## src/rtl/uart_rx_param.sv

```systemverilog
// Parametrised UART receiver: 2-FF synchroniser, 3-sample majority vote per bit, false-start rejection.
// Define UART_RX_BREAK_EN to add break detection (break_det port and S_BREAK_WAIT state).
//
// state        | meaning
// S_IDLE       | waiting for rx_s low while en_r is high; counters held at 0
// S_START      | start bit; a majority of 1 is a false start and returns to S_IDLE
// S_DATA       | shifting in DATA_BITS voted bits, LSB first
// S_PARITY     | voted parity bit compared with the parity of the shifted word
// S_STOP       | stop bit(s); the last vote publishes the word and flags
// S_BREAK_WAIT | after an all-zero frame, waits for one full bit time of idle line
module uart_rx_param #(
    parameter int DATA_BITS  = 8,
    parameter int PARITY     = 0,
    parameter int STOP_BITS  = 1,
    parameter int OVERSAMPLE = 16,
    parameter int BAUD_DIV   = 54
) (
    input  logic                 clk,
    input  logic                 rst,
    input  logic                 en_r,
    input  logic                 Rx,
    output logic [DATA_BITS-1:0] data,
    output logic                 done,
    output logic                 error,
    output logic                 parity_err,
    output logic                 frame_err,
`ifdef UART_RX_BREAK_EN
    output logic                 break_det,
`endif
    output logic                 busy
);

    localparam int TW = (BAUD_DIV > 1) ? $clog2(BAUD_DIV) : 1;
    localparam int SW = $clog2(OVERSAMPLE);
    localparam logic [TW-1:0] TICK_LAST = TW'(BAUD_DIV - 1);
    localparam logic [SW-1:0] SAMP_LAST = SW'(OVERSAMPLE - 1);
    localparam logic [SW-1:0] MID_LO    = SW'(OVERSAMPLE / 2 - 1);
    localparam logic [SW-1:0] MID_C     = SW'(OVERSAMPLE / 2);
    localparam logic [SW-1:0] MID_HI    = SW'(OVERSAMPLE / 2 + 1);
    localparam logic [3:0]    DATA_LAST = 4'(DATA_BITS - 1);
    localparam logic [3:0]    STOP_LAST = 4'(STOP_BITS - 1);

    typedef enum logic [2:0] {
        S_IDLE,
        S_START,
        S_DATA,
        S_PARITY,
        S_STOP
`ifdef UART_RX_BREAK_EN
        , S_BREAK_WAIT
`endif
    } state_t;

    state_t               state;
    logic                 rx_meta;
    logic                 rx_s;
    logic [TW-1:0]        tick_cnt;
    logic [SW-1:0]        samp_cnt;
    logic [SW-1:0]        samp_nxt;
    logic [3:0]           bit_cnt;
    logic [DATA_BITS-1:0] shreg;
    logic                 v_lo;
    logic                 v_mid;
    logic                 par_pend;
    logic                 frm_pend;
`ifdef UART_RX_BREAK_EN
    logic                 all_zero;
`endif
    logic                 tick;
    logic                 bit_end;
    logic                 vote_pt;
    logic                 vote;
    logic                 par_exp;

    assign tick     = (tick_cnt == TICK_LAST);
    assign samp_nxt = (samp_cnt == SAMP_LAST) ? '0 : samp_cnt + SW'(1);
    assign bit_end  = tick && (samp_cnt == SAMP_LAST);
    // Samples are taken on the tick that moves the counter onto MID-1, MID and MID+1.
    assign vote_pt  = tick && (samp_nxt == MID_HI);
    assign vote     = (v_lo & v_mid) | (v_lo & rx_s) | (v_mid & rx_s);
    assign par_exp  = (PARITY == 1) ? ~(^shreg) : ^shreg;

    always_ff @(posedge clk or posedge rst) begin
        if (rst) begin
            rx_meta    <= 1'b1;
            rx_s       <= 1'b1;
            state      <= S_IDLE;
            tick_cnt   <= '0;
            samp_cnt   <= '0;
            bit_cnt    <= '0;
            shreg      <= '0;
            v_lo       <= 1'b0;
            v_mid      <= 1'b0;
            par_pend   <= 1'b0;
            frm_pend   <= 1'b0;
`ifdef UART_RX_BREAK_EN
            all_zero   <= 1'b0;
            break_det  <= 1'b0;
`endif
            data       <= '0;
            done       <= 1'b0;
            error      <= 1'b0;
            parity_err <= 1'b0;
            frame_err  <= 1'b0;
            busy       <= 1'b0;
        end else begin
            rx_meta    <= Rx;
            rx_s       <= rx_meta;
            done       <= 1'b0;
            error      <= 1'b0;
            parity_err <= 1'b0;
            frame_err  <= 1'b0;
`ifdef UART_RX_BREAK_EN
            break_det  <= 1'b0;
`endif
            if (state != S_IDLE) begin
                if (tick) begin
                    tick_cnt <= '0;
                    samp_cnt <= samp_nxt;
                end else begin
                    tick_cnt <= tick_cnt + TW'(1);
                end
                if (tick && (samp_nxt == MID_LO)) v_lo  <= rx_s;
                if (tick && (samp_nxt == MID_C))  v_mid <= rx_s;
            end

            case (state)
                S_IDLE: begin
                    tick_cnt <= '0;
                    samp_cnt <= '0;
                    if (en_r && !rx_s) begin
                        state    <= S_START;
                        busy     <= 1'b1;
                        bit_cnt  <= '0;
                        par_pend <= 1'b0;
                        frm_pend <= 1'b0;
`ifdef UART_RX_BREAK_EN
                        all_zero <= 1'b1;
`endif
                    end
                end
                S_START: begin
                    if (vote_pt && vote) begin
                        state    <= S_IDLE;
                        busy     <= 1'b0;
                        tick_cnt <= '0;
                        samp_cnt <= '0;
                    end else if (bit_end) begin
                        state   <= S_DATA;
                        bit_cnt <= '0;
                    end
                end
                S_DATA: begin
                    if (vote_pt) begin
                        shreg <= {vote, shreg[DATA_BITS-1:1]};
`ifdef UART_RX_BREAK_EN
                        if (vote) all_zero <= 1'b0;
`endif
                    end
                    if (bit_end) begin
                        bit_cnt <= bit_cnt + 4'd1;
                        if (bit_cnt == DATA_LAST) begin
                            bit_cnt <= '0;
                            state   <= (PARITY != 0) ? S_PARITY : S_STOP;
                        end
                    end
                end
                S_PARITY: begin
                    if (vote_pt) begin
                        if (vote != par_exp) par_pend <= 1'b1;
`ifdef UART_RX_BREAK_EN
                        if (vote) all_zero <= 1'b0;
`endif
                    end
                    if (bit_end) begin
                        state   <= S_STOP;
                        bit_cnt <= '0;
                    end
                end
                S_STOP: begin
                    if (bit_end) bit_cnt <= bit_cnt + 4'd1;
                    if (vote_pt) begin
                        if (!vote) frm_pend <= 1'b1;
`ifdef UART_RX_BREAK_EN
                        if (vote) all_zero <= 1'b0;
`endif
                        // Leave at mid-bit so a start edge right after the stop bit is not missed.
                        if (bit_cnt == STOP_LAST) begin
                            tick_cnt <= '0;
                            samp_cnt <= '0;
`ifdef UART_RX_BREAK_EN
                            if (all_zero && !vote) begin
                                break_det <= 1'b1;
                                state     <= S_BREAK_WAIT;
                            end else
`endif
                            begin
                                data       <= shreg;
                                done       <= 1'b1;
                                parity_err <= par_pend;
                                frame_err  <= frm_pend | !vote;
                                error      <= par_pend | frm_pend | !vote;
                                state      <= S_IDLE;
                                busy       <= 1'b0;
                            end
                        end
                    end
                end
`ifdef UART_RX_BREAK_EN
                S_BREAK_WAIT: begin
                    if (!rx_s) begin
                        tick_cnt <= '0;
                        samp_cnt <= '0;
                    end else if (bit_end) begin
                        state    <= S_IDLE;
                        busy     <= 1'b0;
                        tick_cnt <= '0;
                        samp_cnt <= '0;
                    end
                end
`endif
                default: begin
                    state <= S_IDLE;
                    busy  <= 1'b0;
                end
            endcase
        end
    end

endmodule

```

## config.mk

```make
export PLATFORM = ihp-sg13g2
export DESIGN_NAME = uart_rx_param
export DESIGN_NICKNAME = d
export VERILOG_FILES = /design/src/rtl/uart_rx_param.sv
export SDC_FILE = /design/constraint.sdc
export NUM_CORES = 1
export LEC_CHECK = 0
export BUFFER_PORTS_ARGS = -buffer_cell sg13g2_buf_2
export CAP_MARGIN = 20
export CORE_MARGIN = 25
export CORE_UTILIZATION = 50
export CTS_BUF_LIST = sg13g2_buf_4 sg13g2_buf_8
export CTS_CLUSTER_DIAMETER = 200
export DETAILED_ROUTE_END_ITERATION = 6
export PLACE_DENSITY = 0.76
export SLEW_MARGIN = 20
export SYNTH_ARGS = -nofsm -noshare
export SYNTH_HDL_FRONTEND = slang
export SYNTH_SLANG_ARGS = --single-unit
```

## constraint.sdc

```tcl
create_clock -name clk -period 1.6 [get_ports clk]
set_input_delay 0.4 -clock clk [delete_from_list [all_inputs] [get_ports clk]]
set_output_delay 0.4 -clock clk [all_outputs]
set_load 0.005 [all_outputs]
```

==> results of run 1 <==
how the worst max path moves through the flow:
| stage | endpoint |
|---|---|
| after floorplan | bit_cnt[0]$_DFFE_PP0P_ |
| after global placement | bit_cnt[2]$_DFFE_PP0P_ |
| after detailed placement | error$_DFF_PP0_ |
| after CTS | error$_DFF_PP0_ |
| after global routing | bit_cnt[2]$_DFFE_PP0P_ |
| final | bit_cnt[0]$_DFFE_PP0P_ |
critical path: cells and delay by family, from the launching register on:
family	cells	cell delay, ps
simple gates	5	900
flops	1	230
compound gates	1	100
layout make-up:
type                       instances  area [um2]
fill                             371        3030
inverter                          11        59.9
clock buffer                       9         131
sequential                        44        2160
multi-input combinational        134        1430
timing repair buffer              31         270
clock inverter                     4        21.8
state kept, by name, indices dropped and copies added (netlist names):
signal / cells
rx_s: 1
par_pend: 1
shreg: 8
rx_meta: 1
v_mid: 1
tick_cnt: 6
data: 8
frame_err: 1
error: 1
samp_cnt: 4
done: 1
bit_cnt: 4
v_lo: 1
state: 3
parity_err: 1
frm_pend: 1
busy: 1
logic make-up (layout without fill, tap and decap cells):
logic type / after synthesis / after routing / share of synthesized area (%)
simple gates: 75 / 75 / 17.6
compound gates: 27 / 27 / 7.05
xor+xnor: 17 / 17 / 6.66
flops: 44 / 44 / 58.2
mux: 15 / 15 / 7.35
buf+inv: 15 / 55 / 3.09
layer usage:
metal	track usage, %	routed length, um	share of wire, %	vias up
Metal5	0	0	0	-
Metal4	0	36	0.69	0
Metal3	6.63	2280	44	10
Metal2	11.3	2870	55	629
Metal1	-	-	-	774
power by group through the flow:
stage	clock network, mW	logic (mW)	registers (mW)
2_1_floorplan	0	0.0108	1.48
3_3_place_gp	0	0.0226	1.48
3_5_place_dp	0	0.0225	1.48
4_1_cts	0.459	0.0225	1.46
5_1_grt	0.501	0.0245	1.46
6_report	0.448	0.0221	1.46
synthesized netlist by cell type, drive strengths merged:
library cell  count
nand2            14
a221oi            2
xnor2            13
or2               1
and3              1
nand3b            1
dfrbpq           44
inv              11
or4               1
o21ai            13
nand4             3
and2              3
nand3            12
nor4              3
nor3              5
mux2             15
xor2              4
nor2             20
a22oi             1
a21o              1
a21oi            10
nand2b            7
buf               4
nor2b             4
through the flow:
stage	hold slack (ps)	cell area [um2]	power (mW)	util, %
finish	197	4070	1.93	57.3
global route	203	4070	1.98	57.3
CTS	199	4070	1.94	57.3
detailed placement	187	3920	1.50	55.2
global placement	185	3920	1.50	55.2
floorplan	184	3700	1.49	-
==> run_results.csv, run 1 <==
group,metric,value,unit
outcome,run_status,"finished, final reports clean",
critical_path,crit_type,"flip-flop to flip-flop",
placed_design,place_ws,291,ps
final_layout,fin_nets,235,
timing,rsz0062_at_grt,"false",
timing,hold_violations,0,
logic_synthesis,syn_inst,193,
detailed_routing,vias_per_cell,6.06,
critical_path,critPathLaunch,"state[1]$_DFFE_PP0P_",
critical_path,ff2ff_path_depth,6,
timing,drv_fanout,0,
logic_synthesis,yosys.area.top_type_share,58.2,%
detailed_routing,routed_wl,5.19,mm
floorplan,start_util,52.1,%
power_and_ir_drop,p_switching,0.250,mW
timing,tns,0,ps
critical_path,required,1700,ps
floorplan,die_area,18500,um2
final_layout,antennaDiodeCount,0,
power_and_ir_drop,leakage,212,nW
global_routing,overflow,0,
global_routing,grt_usage,4.34,%
hold_path,hp-class,"flip-flop to flip-flop",
final_layout,final_common_cell,"dfrbpq_1",
timing,finClkSkew,4.53,ps
logic_synthesis,yosys.area.top_type,"dfrbpq_1",
global_routing,grt_max_degree,9,
critical_path,cpMostUsedCell,"nor2_1",
global_routing,grt_pass1_wl,8.81,mm
critical_path,critPathLaunchType,"flip-flop",
timing,slew_headroom,83.6,%
detailed_routing,drc_errors,0,
clock_network,cts.sinks,44,
flow_run,maxCapViolCount,0,
clock_network,cts_tree,"done",
placed_design,portBuffers,16,
placed_design,hpwlAfterDp,4.08,mm
logic_synthesis,synth_warnings,1,
floorplan,row_count,22,
timing,period_share,85.6,%
clock_network,h-tree-depth,3,
logic_synthesis,seq_area_frac_synth,58.2,%
global_routing,antenna_found_initial,0,
logic_synthesis,ys_ff_latch,44,
clock_network,cts_resized,0,
critical_path,crit_fanout,8,
hold_path,hold-path-cell-count,0,
power_and_ir_drop,seq_power_share,75.7,%
placed_design,gp_congestion,0.444,
logic_synthesis,synth.distinct_cells,29,
power_and_ir_drop,combPwrFrac,1.1,%
timing,worst_pin_slew,411,ps
hold_path,min_from,"rx_meta$_DFF_PP1_",
timing,drv_slew,0,
critical_path,critPathCaptureType,"flip-flop",
critical_path,worstPathArrival,1470,ps
floorplan,coreArea,7110,um2
clock_network,ctsHoldBuffers,0,
timing,timing.fmax,730,MHz
clock_network,cts_buffers,9,
critical_path,regToRegSetupSlack,230,ps
final_layout,syn_to_final_growth,9.95,%
power_and_ir_drop,powerDensity,474,nW/um2
clock_network,clockRootBuffer,"buf_4",
floorplan,nWellTaps,0,
timing,setup_ws,231,ps
floorplan,die_x,136,um
power_and_ir_drop,internal_power,1.68,mW
final_layout,drive_gt1_share,12.0,%
detailed_routing,dr.pass1.iters,4,
detailed_routing,routedWlPerCell,22.3,um
power_and_ir_drop,clockPowerShare,23.2,%
global_routing,grt_pass1_vias,1481,
critical_path,max_stage_delay,240,ps
clock_network,cts_max_path_buffers,2,
logic_synthesis,synth_area,3700,um2
detailed_routing,postRouteAntennaNets,0,
power_and_ir_drop,switching_share,13.0,%
final_layout,layout_common_cells,"44 x dfrbpq_1, 20 x nor2_1, 16 x buf_2",
clock_network,post-cts-setup-buffers,0,
clock_network,clock_latency,230,ps
placed_design,placed_cells,220,
critical_path,crit_chain,"nor2_1, nand3_1, nor2_1, nor2b_1, nand2b_1, o21ai_1",
critical_path,crit_path_top_delay_cell,"nor2_1",
timing,period_minus_slack,1370,ps
logic_synthesis,synth_fp_nets,197,
power_and_ir_drop,vdd_drop_max,3.46,mV
floorplan,io_pins,17,
hold_path,whs_endpoint,"rx_s$_DFF_PP1_",
logic_synthesis,synthTopCellsByArea,"dfrbpq_1 58%, mux2_1 7.3%, xnor2_1 5.1%",
final_layout,stdcell_count,233,
detailed_routing,via_count,1413,
clock_network,path_clk_slew,40,ps
timing,setup_violations,0,
critical_path,r2r_start,"state[1]$_DFFE_PP0P_",
logic_synthesis,syn-mean-instance-area,19.2,um2
detailed_routing,first_iter_violations,73,
floorplan,die_h,136,um
critical_path,r2r-end,"bit_cnt[0]$_DFFE_PP0P_",
Power figures use the tool's default switching activity.
==> run 2, diff against run 1 <==
--- a/config.mk
+++ b/config.mk
@@ -5,6 +5,7 @@
 export SDC_FILE = /design/constraint.sdc
 export NUM_CORES = 1
 export LEC_CHECK = 0
+export ABC_AREA = 1
 export BUFFER_PORTS_ARGS = -buffer_cell sg13g2_buf_2
 export CAP_MARGIN = 20
 export CORE_MARGIN = 25
==> run_results.csv, run 2 <==
group,metric,value,unit
critical_path,crit_chain,"nand2_2, nor2_2, nand2_2, nor2b_2, nand3_1, nor2_2, buf_1, nor2_1, a21oi_1",
logic_synthesis,synth_most_common_cell,"dfrbpq_1",
placed_design,portBuffers,16,
global_routing,grt_pass1_wl,9.41,mm
final_layout,final_common_cell,"dfrbpq_1",
power_and_ir_drop,p_switching,0.252,mW
hold_path,hp-class,"flip-flop to flip-flop",
critical_path,crit_type,"flip-flop to flip-flop",
power_and_ir_drop,leakage,205,nW
detailed_routing,drc_errors,0,
hold_path,min_from,"rx_meta$_DFF_PP1_",
detailed_routing,routed_wl,5.59,mm
clock_network,cts_tree,"done",
detailed_routing,postRouteAntennaNets,0,
detailed_routing,vias_per_cell,5.80,
critical_path,r2r_start,"tick_cnt[0]$_DFF_PP0_",
logic_synthesis,synthTopCellsByArea,"dfrbpq_1 57%, nand2_1 7.6%, nor2_1 6.5%",
critical_path,critPathTopFamily,"simple AND/OR/NAND/NOR gates",
timing,rsz0062_at_grt,"false",
timing,hold_violations,0,
outcome,run_status,"finished, final reports clean",
critical_path,max_stage_delay,220,ps
clock_network,post-cts-setup-buffers,0,
logic_synthesis,yosys.area.top_type_share,56.7,%
power_and_ir_drop,clockPowerShare,23.3,%
logic_synthesis,synth_ff_type,"dfrbpq_1",
flow_run,maxCapViolCount,0,
timing,drv_slew,0,
power_and_ir_drop,switching_share,13.0,%
critical_path,crit_path_top_delay_cell,"dfrbpq_1",
clock_network,clock_latency,230,ps
critical_path,r2r-end,"data[5]$_DFFE_PP0P_",
clock_network,cts_resized,0,
logic_synthesis,ys_ff_latch,44,
timing,period_share,84.1,%
floorplan,nWellTaps,0,
timing,setup_violations,0,
final_layout,antennaDiodeCount,0,
final_layout,fin_nets,282,
floorplan,die_area,18800,um2
detailed_routing,first_iter_violations,70,
logic_synthesis,synth_area,3800,um2
timing,finClkSkew,7.97,ps
clock_network,cts_buffers,9,
final_layout,drive_gt1_share,15.4,%
floorplan,start_util,52.9,%
critical_path,ff2ff_path_depth,9,
clock_network,ctsHoldBuffers,0,
logic_synthesis,synth.distinct_cells,26,
power_and_ir_drop,powerDensity,464,nW/um2
final_layout,syn_to_final_growth,9.35,%
global_routing,grt_max_degree,9,
logic_synthesis,yosys.area.top_type,"dfrbpq_1",
timing,slew_headroom,89.8,%
floorplan,io_pins,17,
clock_network,cts_max_path_buffers,2,
critical_path,critPathBufInv,1,
critical_path,worstPathArrival,1440,ps
clock_network,cts.sinks,44,
logic_synthesis,seq_area_frac_synth,56.7,%
global_routing,grt_pass1_vias,1648,
logic_synthesis,synth_fp_nets,245,
floorplan,die_h,137,um
power_and_ir_drop,power,1.93,mW
clock_network,clockRootBuffer,"buf_4",
detailed_routing,routedWlPerCell,20.0,um
hold_path,hold-path-cell-count,0,
placed_design,hpwlAfterDp,4.36,mm
global_routing,grt_usage,4.31,%
logic_synthesis,syn-mean-instance-area,15.8,um2
timing,worst_pin_slew,257,ps
floorplan,die_x,137,um
final_layout,largestRegisters,"data x8, shreg x8, tick_cnt x6",
detailed_routing,dr.pass1.iters,4,
clock_network,path_clk_slew,50,ps
power_and_ir_drop,vdd_drop_max,4.60,mV
critical_path,required,1700,ps
logic_synthesis,synth_warnings,1,
logic_synthesis,yosys-top-cells-count,"44 x dfrbpq_1, 40 x nand2_1, 34 x nor2_1, 30 x inv_1, 17 x o21ai_1",
detailed_routing,via_count,1624,
power_and_ir_drop,combPwrFrac,1.1,%
critical_path,regToRegSetupSlack,250,ps
critical_path,critPathCaptureType,"flip-flop",
global_routing,overflow,0,
power_and_ir_drop,internal_power,1.68,mW
timing,period_minus_slack,1350,ps
timing,tns,0,ps
floorplan,row_count,22,
global_routing,antenna_found_initial,0,
final_layout,layout_common_cells,"44 x dfrbpq_1, 40 x nand2_1, 34 x inv_1, 34 x nor2_1, 18 x buf_2",
floorplan,coreArea,7190,um2
hold_path,whs_endpoint,"rx_s$_DFF_PP1_",
timing,timing.fmax,743,MHz
logic_synthesis,syn_inst,241,
clock_network,h-tree-depth,3,
critical_path,crit_fanout,8,
timing,drv_fanout,0,
power_and_ir_drop,seq_power_share,75.6,%
critical_path,critPathLaunchType,"flip-flop",
placed_design,gp_congestion,0.457,
final_layout,fill_cells,398,
[run 2: worst max path at each step]
stage,start,to,slack (ps),depth (start not counted)
final,tick_cnt[0]$_DFF_PP0_,data[5]$_DFFE_PP0P_,250,9
after CTS,tick_cnt[0]$_DFF_PP0_,data[5]$_DFFE_PP0P_,260,9
after global placement,tick_cnt[0]$_DFF_PP0_,data[3]$_DFFE_PP0P_,370,9
after detailed placement,tick_cnt[0]$_DFF_PP0_,data[5]$_DFFE_PP0P_,290,9
after floorplan,rst,bit_cnt[0]$_DFFE_PP0P_,220,1
after global routing,tick_cnt[0]$_DFF_PP0_,data[4]$_DFFE_PP0P_,60,9
[run 2: routing by layer]
metal	routed length [um]	GRT usage [%]	vias up	share of wire [%]
Metal5	0	0	-	0
Metal4	147	0	0	2.6
Metal3	2430	6.78	33	43
Metal1	-	-	872	-
Metal2	3020	10.9	719	54
[run 2: cell type report]
cell class	count	area [um2]	area share, %
repair buffers	29	243	5.85
clock inverters	4	21.8	0.524
flip-flops and latches	44	2160	51.8
inverters	33	185	4.45
clock buffers	9	131	3.14
multi-input cells	161	1420	34.2
[run 2: logic make-up after synthesis]
| logic type | synth area share [%] |
|---|---|
| compound gates | 8.73 |
| xor+xnor | 2.67 |
| mux | 1.00 |
| flops | 56.7 |
| simple gates | 25.0 |
| buf+inv | 5.92 |
[run 2: power by group through the flow]
stage          clock network (mW)  registers, mW  logic [mW]
2_1_floorplan                   0           1.48      0.0104
4_1_cts                     0.463           1.46      0.0221
3_5_place_dp                    0           1.48      0.0221
3_3_place_gp                    0           1.48      0.0217
5_1_grt                     0.505           1.46      0.0240
6_report                    0.449           1.46      0.0215
[run 2: metrics by stage]
stage	worst slack (ps)	cell area [um2]	util (%)	hold slack, ps	cells
3_5_place_dp	293	4010	55.8	191	267
5_1_grt	57.8	4160	57.9	208	280
4_1_cts	257	4160	57.9	202	280
6_report	254	4160	57.9	200	280
3_3_place_gp	375	4010	55.8	185	267
2_1_floorplan	224	3800	-	184	241
[run 2: worst register-to-register path, stage delays in order, from the launching register on]
cell	delay [ps]
dfrbpq_1	220
nand2_2	70
nor2_2	70
nand2_2	90
nor2b_2	100
nand3_1	140
nor2_2	170
buf_1	220
nor2_1	70
a21oi_1	70
==> run 3, diff against run 2 <==
==> constraint.sdc (replaced) <==
create_clock -name clk -period 1.4 [get_ports clk]
set_input_delay 0.35 -clock clk [delete_from_list [all_inputs] [get_ports clk]]
set_output_delay 0.35 -clock clk [all_outputs]
set_load 0.005 [all_outputs]
==> run_results.csv, run 3 (synthesis results as in run 2) <==
group,metric,value,unit
timing,setup_ws,187,ps
power_and_ir_drop,power,2.20,mW
clock_network,clockRootBuffer,"buf_4",
placed_design,portBuffers,16,
clock_network,cts.sinks,44,
placed_design,gp_congestion,0.457,
power_and_ir_drop,leakage,205,nW
critical_path,crit_fanout,6,
detailed_routing,drc_errors,0,
clock_network,ctsHoldBuffers,0,
detailed_routing,routed_wl,5.35,mm
timing,tns,0,ps
placed_design,placedInstanceArea,4030,um2
critical_path,crit_type,"flip-flop to flip-flop",
placed_design,hpwlAfterDp,4.20,mm
critical_path,critPathCaptureType,"flip-flop",
clock_network,cts_buffers,9,
critical_path,r2r_start,"samp_cnt[0]$_DFF_PP0_",
detailed_routing,first_iter_violations,96,
timing,finClkSkew,3.29,ps
final_layout,fin_util,58.5,%
flow_run,maxCapViolCount,0,
timing,hold_violations,0,
power_and_ir_drop,powerDensity,525,nW/um2
detailed_routing,routedWlPerCell,19.0,um
critical_path,critPathLaunchType,"flip-flop",
timing,rsz0062_at_grt,"false",
clock_network,h-tree-depth,3,
floorplan,start_util,52.9,%
power_and_ir_drop,vdd_drop_max,6.14,mV
hold_path,hp-class,"flip-flop to flip-flop",
floorplan,io_pins,17,
floorplan,row_count,22,
timing,slew_headroom,91.4,%
clock_network,path_clk_slew,40,ps
timing,worst_pin_slew,214,ps
final_layout,layout_common_cells,"44 x dfrbpq_1, 40 x nand2_1, 34 x inv_1, 34 x nor2_1, 20 x buf_2",
detailed_routing,vias_per_cell,5.56,
final_layout,largestRegisters,"data x8, shreg x8, tick_cnt x6",
global_routing,grt_pass1_wl,9.06,mm
timing,period_share,86.6,%
critical_path,required,1510,ps
critical_path,r2r-end,"data[0]$_DFFE_PP0P_",
final_layout,fill_cells,386,
final_layout,antennaDiodeCount,0,
final_layout,drive_gt1_share,16.7,%
placed_design,place_ws,148,ps
final_layout,stdcell_count,282,
clock_network,cts_tree,"done",
global_routing,grt_pass1_vias,1582,
final_layout,final_common_cell,"dfrbpq_1",
critical_path,worstPathArrival,1320,ps
timing,setup_violations,0,
critical_path,ff2ff_path_depth,7,
clock_network,cts_max_path_buffers,2,
global_routing,grt_usage,4.18,%
floorplan,die_x,137,um
floorplan,nWellTaps,0,
hold_path,whs_endpoint,"rx_s$_DFF_PP1_",
outcome,run_status,"finished, final reports clean",
global_routing,grt_max_degree,9,
detailed_routing,via_count,1568,
timing,drv_fanout,0,
timing,hold_ws,199,ps
hold_path,hold-path-cell-count,0,
timing,timing.fmax,825,MHz
critical_path,regToRegSetupSlack,190,ps
floorplan,die_area,18800,um2
timing,drv_slew,0,
clock_network,clock_latency,220,ps
final_layout,stdcell_area,4200,um2
detailed_routing,dr.pass1.iters,4,
final_layout,syn_to_final_growth,10.4,%
hold_path,min_from,"rx_meta$_DFF_PP1_",
timing,period_minus_slack,1210,ps
floorplan,die_h,137,um
placed_design,placed_cells,267,
global_routing,overflow,0,
global_routing,antenna_found_initial,0,
floorplan,coreArea,7190,um2
final_layout,fin_nets,284,
detailed_routing,postRouteAntennaNets,0,
[run 3: cell types whose count changed in the layout (fill, tap and decap cells not counted)]
cell and delta:
buf_1 -2, buf_2 +2, buf_4 +1, buf_8 +1
[run 3: where the power goes]
group | internal (mW) | switching [mW]
Sequential | 1.67 | 0.00121
Clock | 0.244 | 0.263
Combinational | 0.00952 | 0.0178
Total | 1.92 | 0.282
[run 3: repair_timing]
action	4_1_cts	5_1_grt
endpoints found under the setup margin	0	1
resized for setup	0	0
setup buffers	0	2
[run 3: area by class of cell]
type | instances | area (um2) | share of cell area (%)
Multi-Input combinational cell | 161 | 1420 | 33.9
Inverter | 33 | 185 | 4.41
Sequential cell | 44 | 2160 | 51.3
Clock buffer | 9 | 131 | 3.11
Timing Repair Buffer | 31 | 285 | 6.78
Clock inverter | 4 | 21.8 | 0.518
[run 3: critical path: stages (launching register included)]
cell and delay [ps]:
dfrbpq_1 220, nand2_1 110, nand2b_1 130, nand2_2 80, nand3_1 130, nor2_2 120, buf_2 130, mux2_2 180
[run 3: how the worst max path moves through the flow]
stage | start | cells past startpoint | slack (ps) | to
4_1_cts | samp_cnt[0]$_DFF_PP0_ | 8 | 130 | data[3]$_DFFE_PP0P_
6_report | samp_cnt[0]$_DFF_PP0_ | 7 | 190 | data[0]$_DFFE_PP0P_
3_5_place_dp | samp_cnt[0]$_DFF_PP0_ | 8 | 150 | data[3]$_DFFE_PP0P_
3_3_place_gp | samp_cnt[0]$_DFF_PP0_ | 8 | 190 | data[4]$_DFFE_PP0P_
2_1_floorplan | rst | 1 | 70 | bit_cnt[0]$_DFFE_PP0P_
5_1_grt | state[2]$_DFFE_PP0P_ | 8 | 50 | v_lo$_DFFE_PP0P_
[run 3: layer usage]
metal	global-route usage (%)	wire length, um
Metal5	0	0
Metal2	10.7	2870
Metal4	0	118
Metal3	6.49	2370
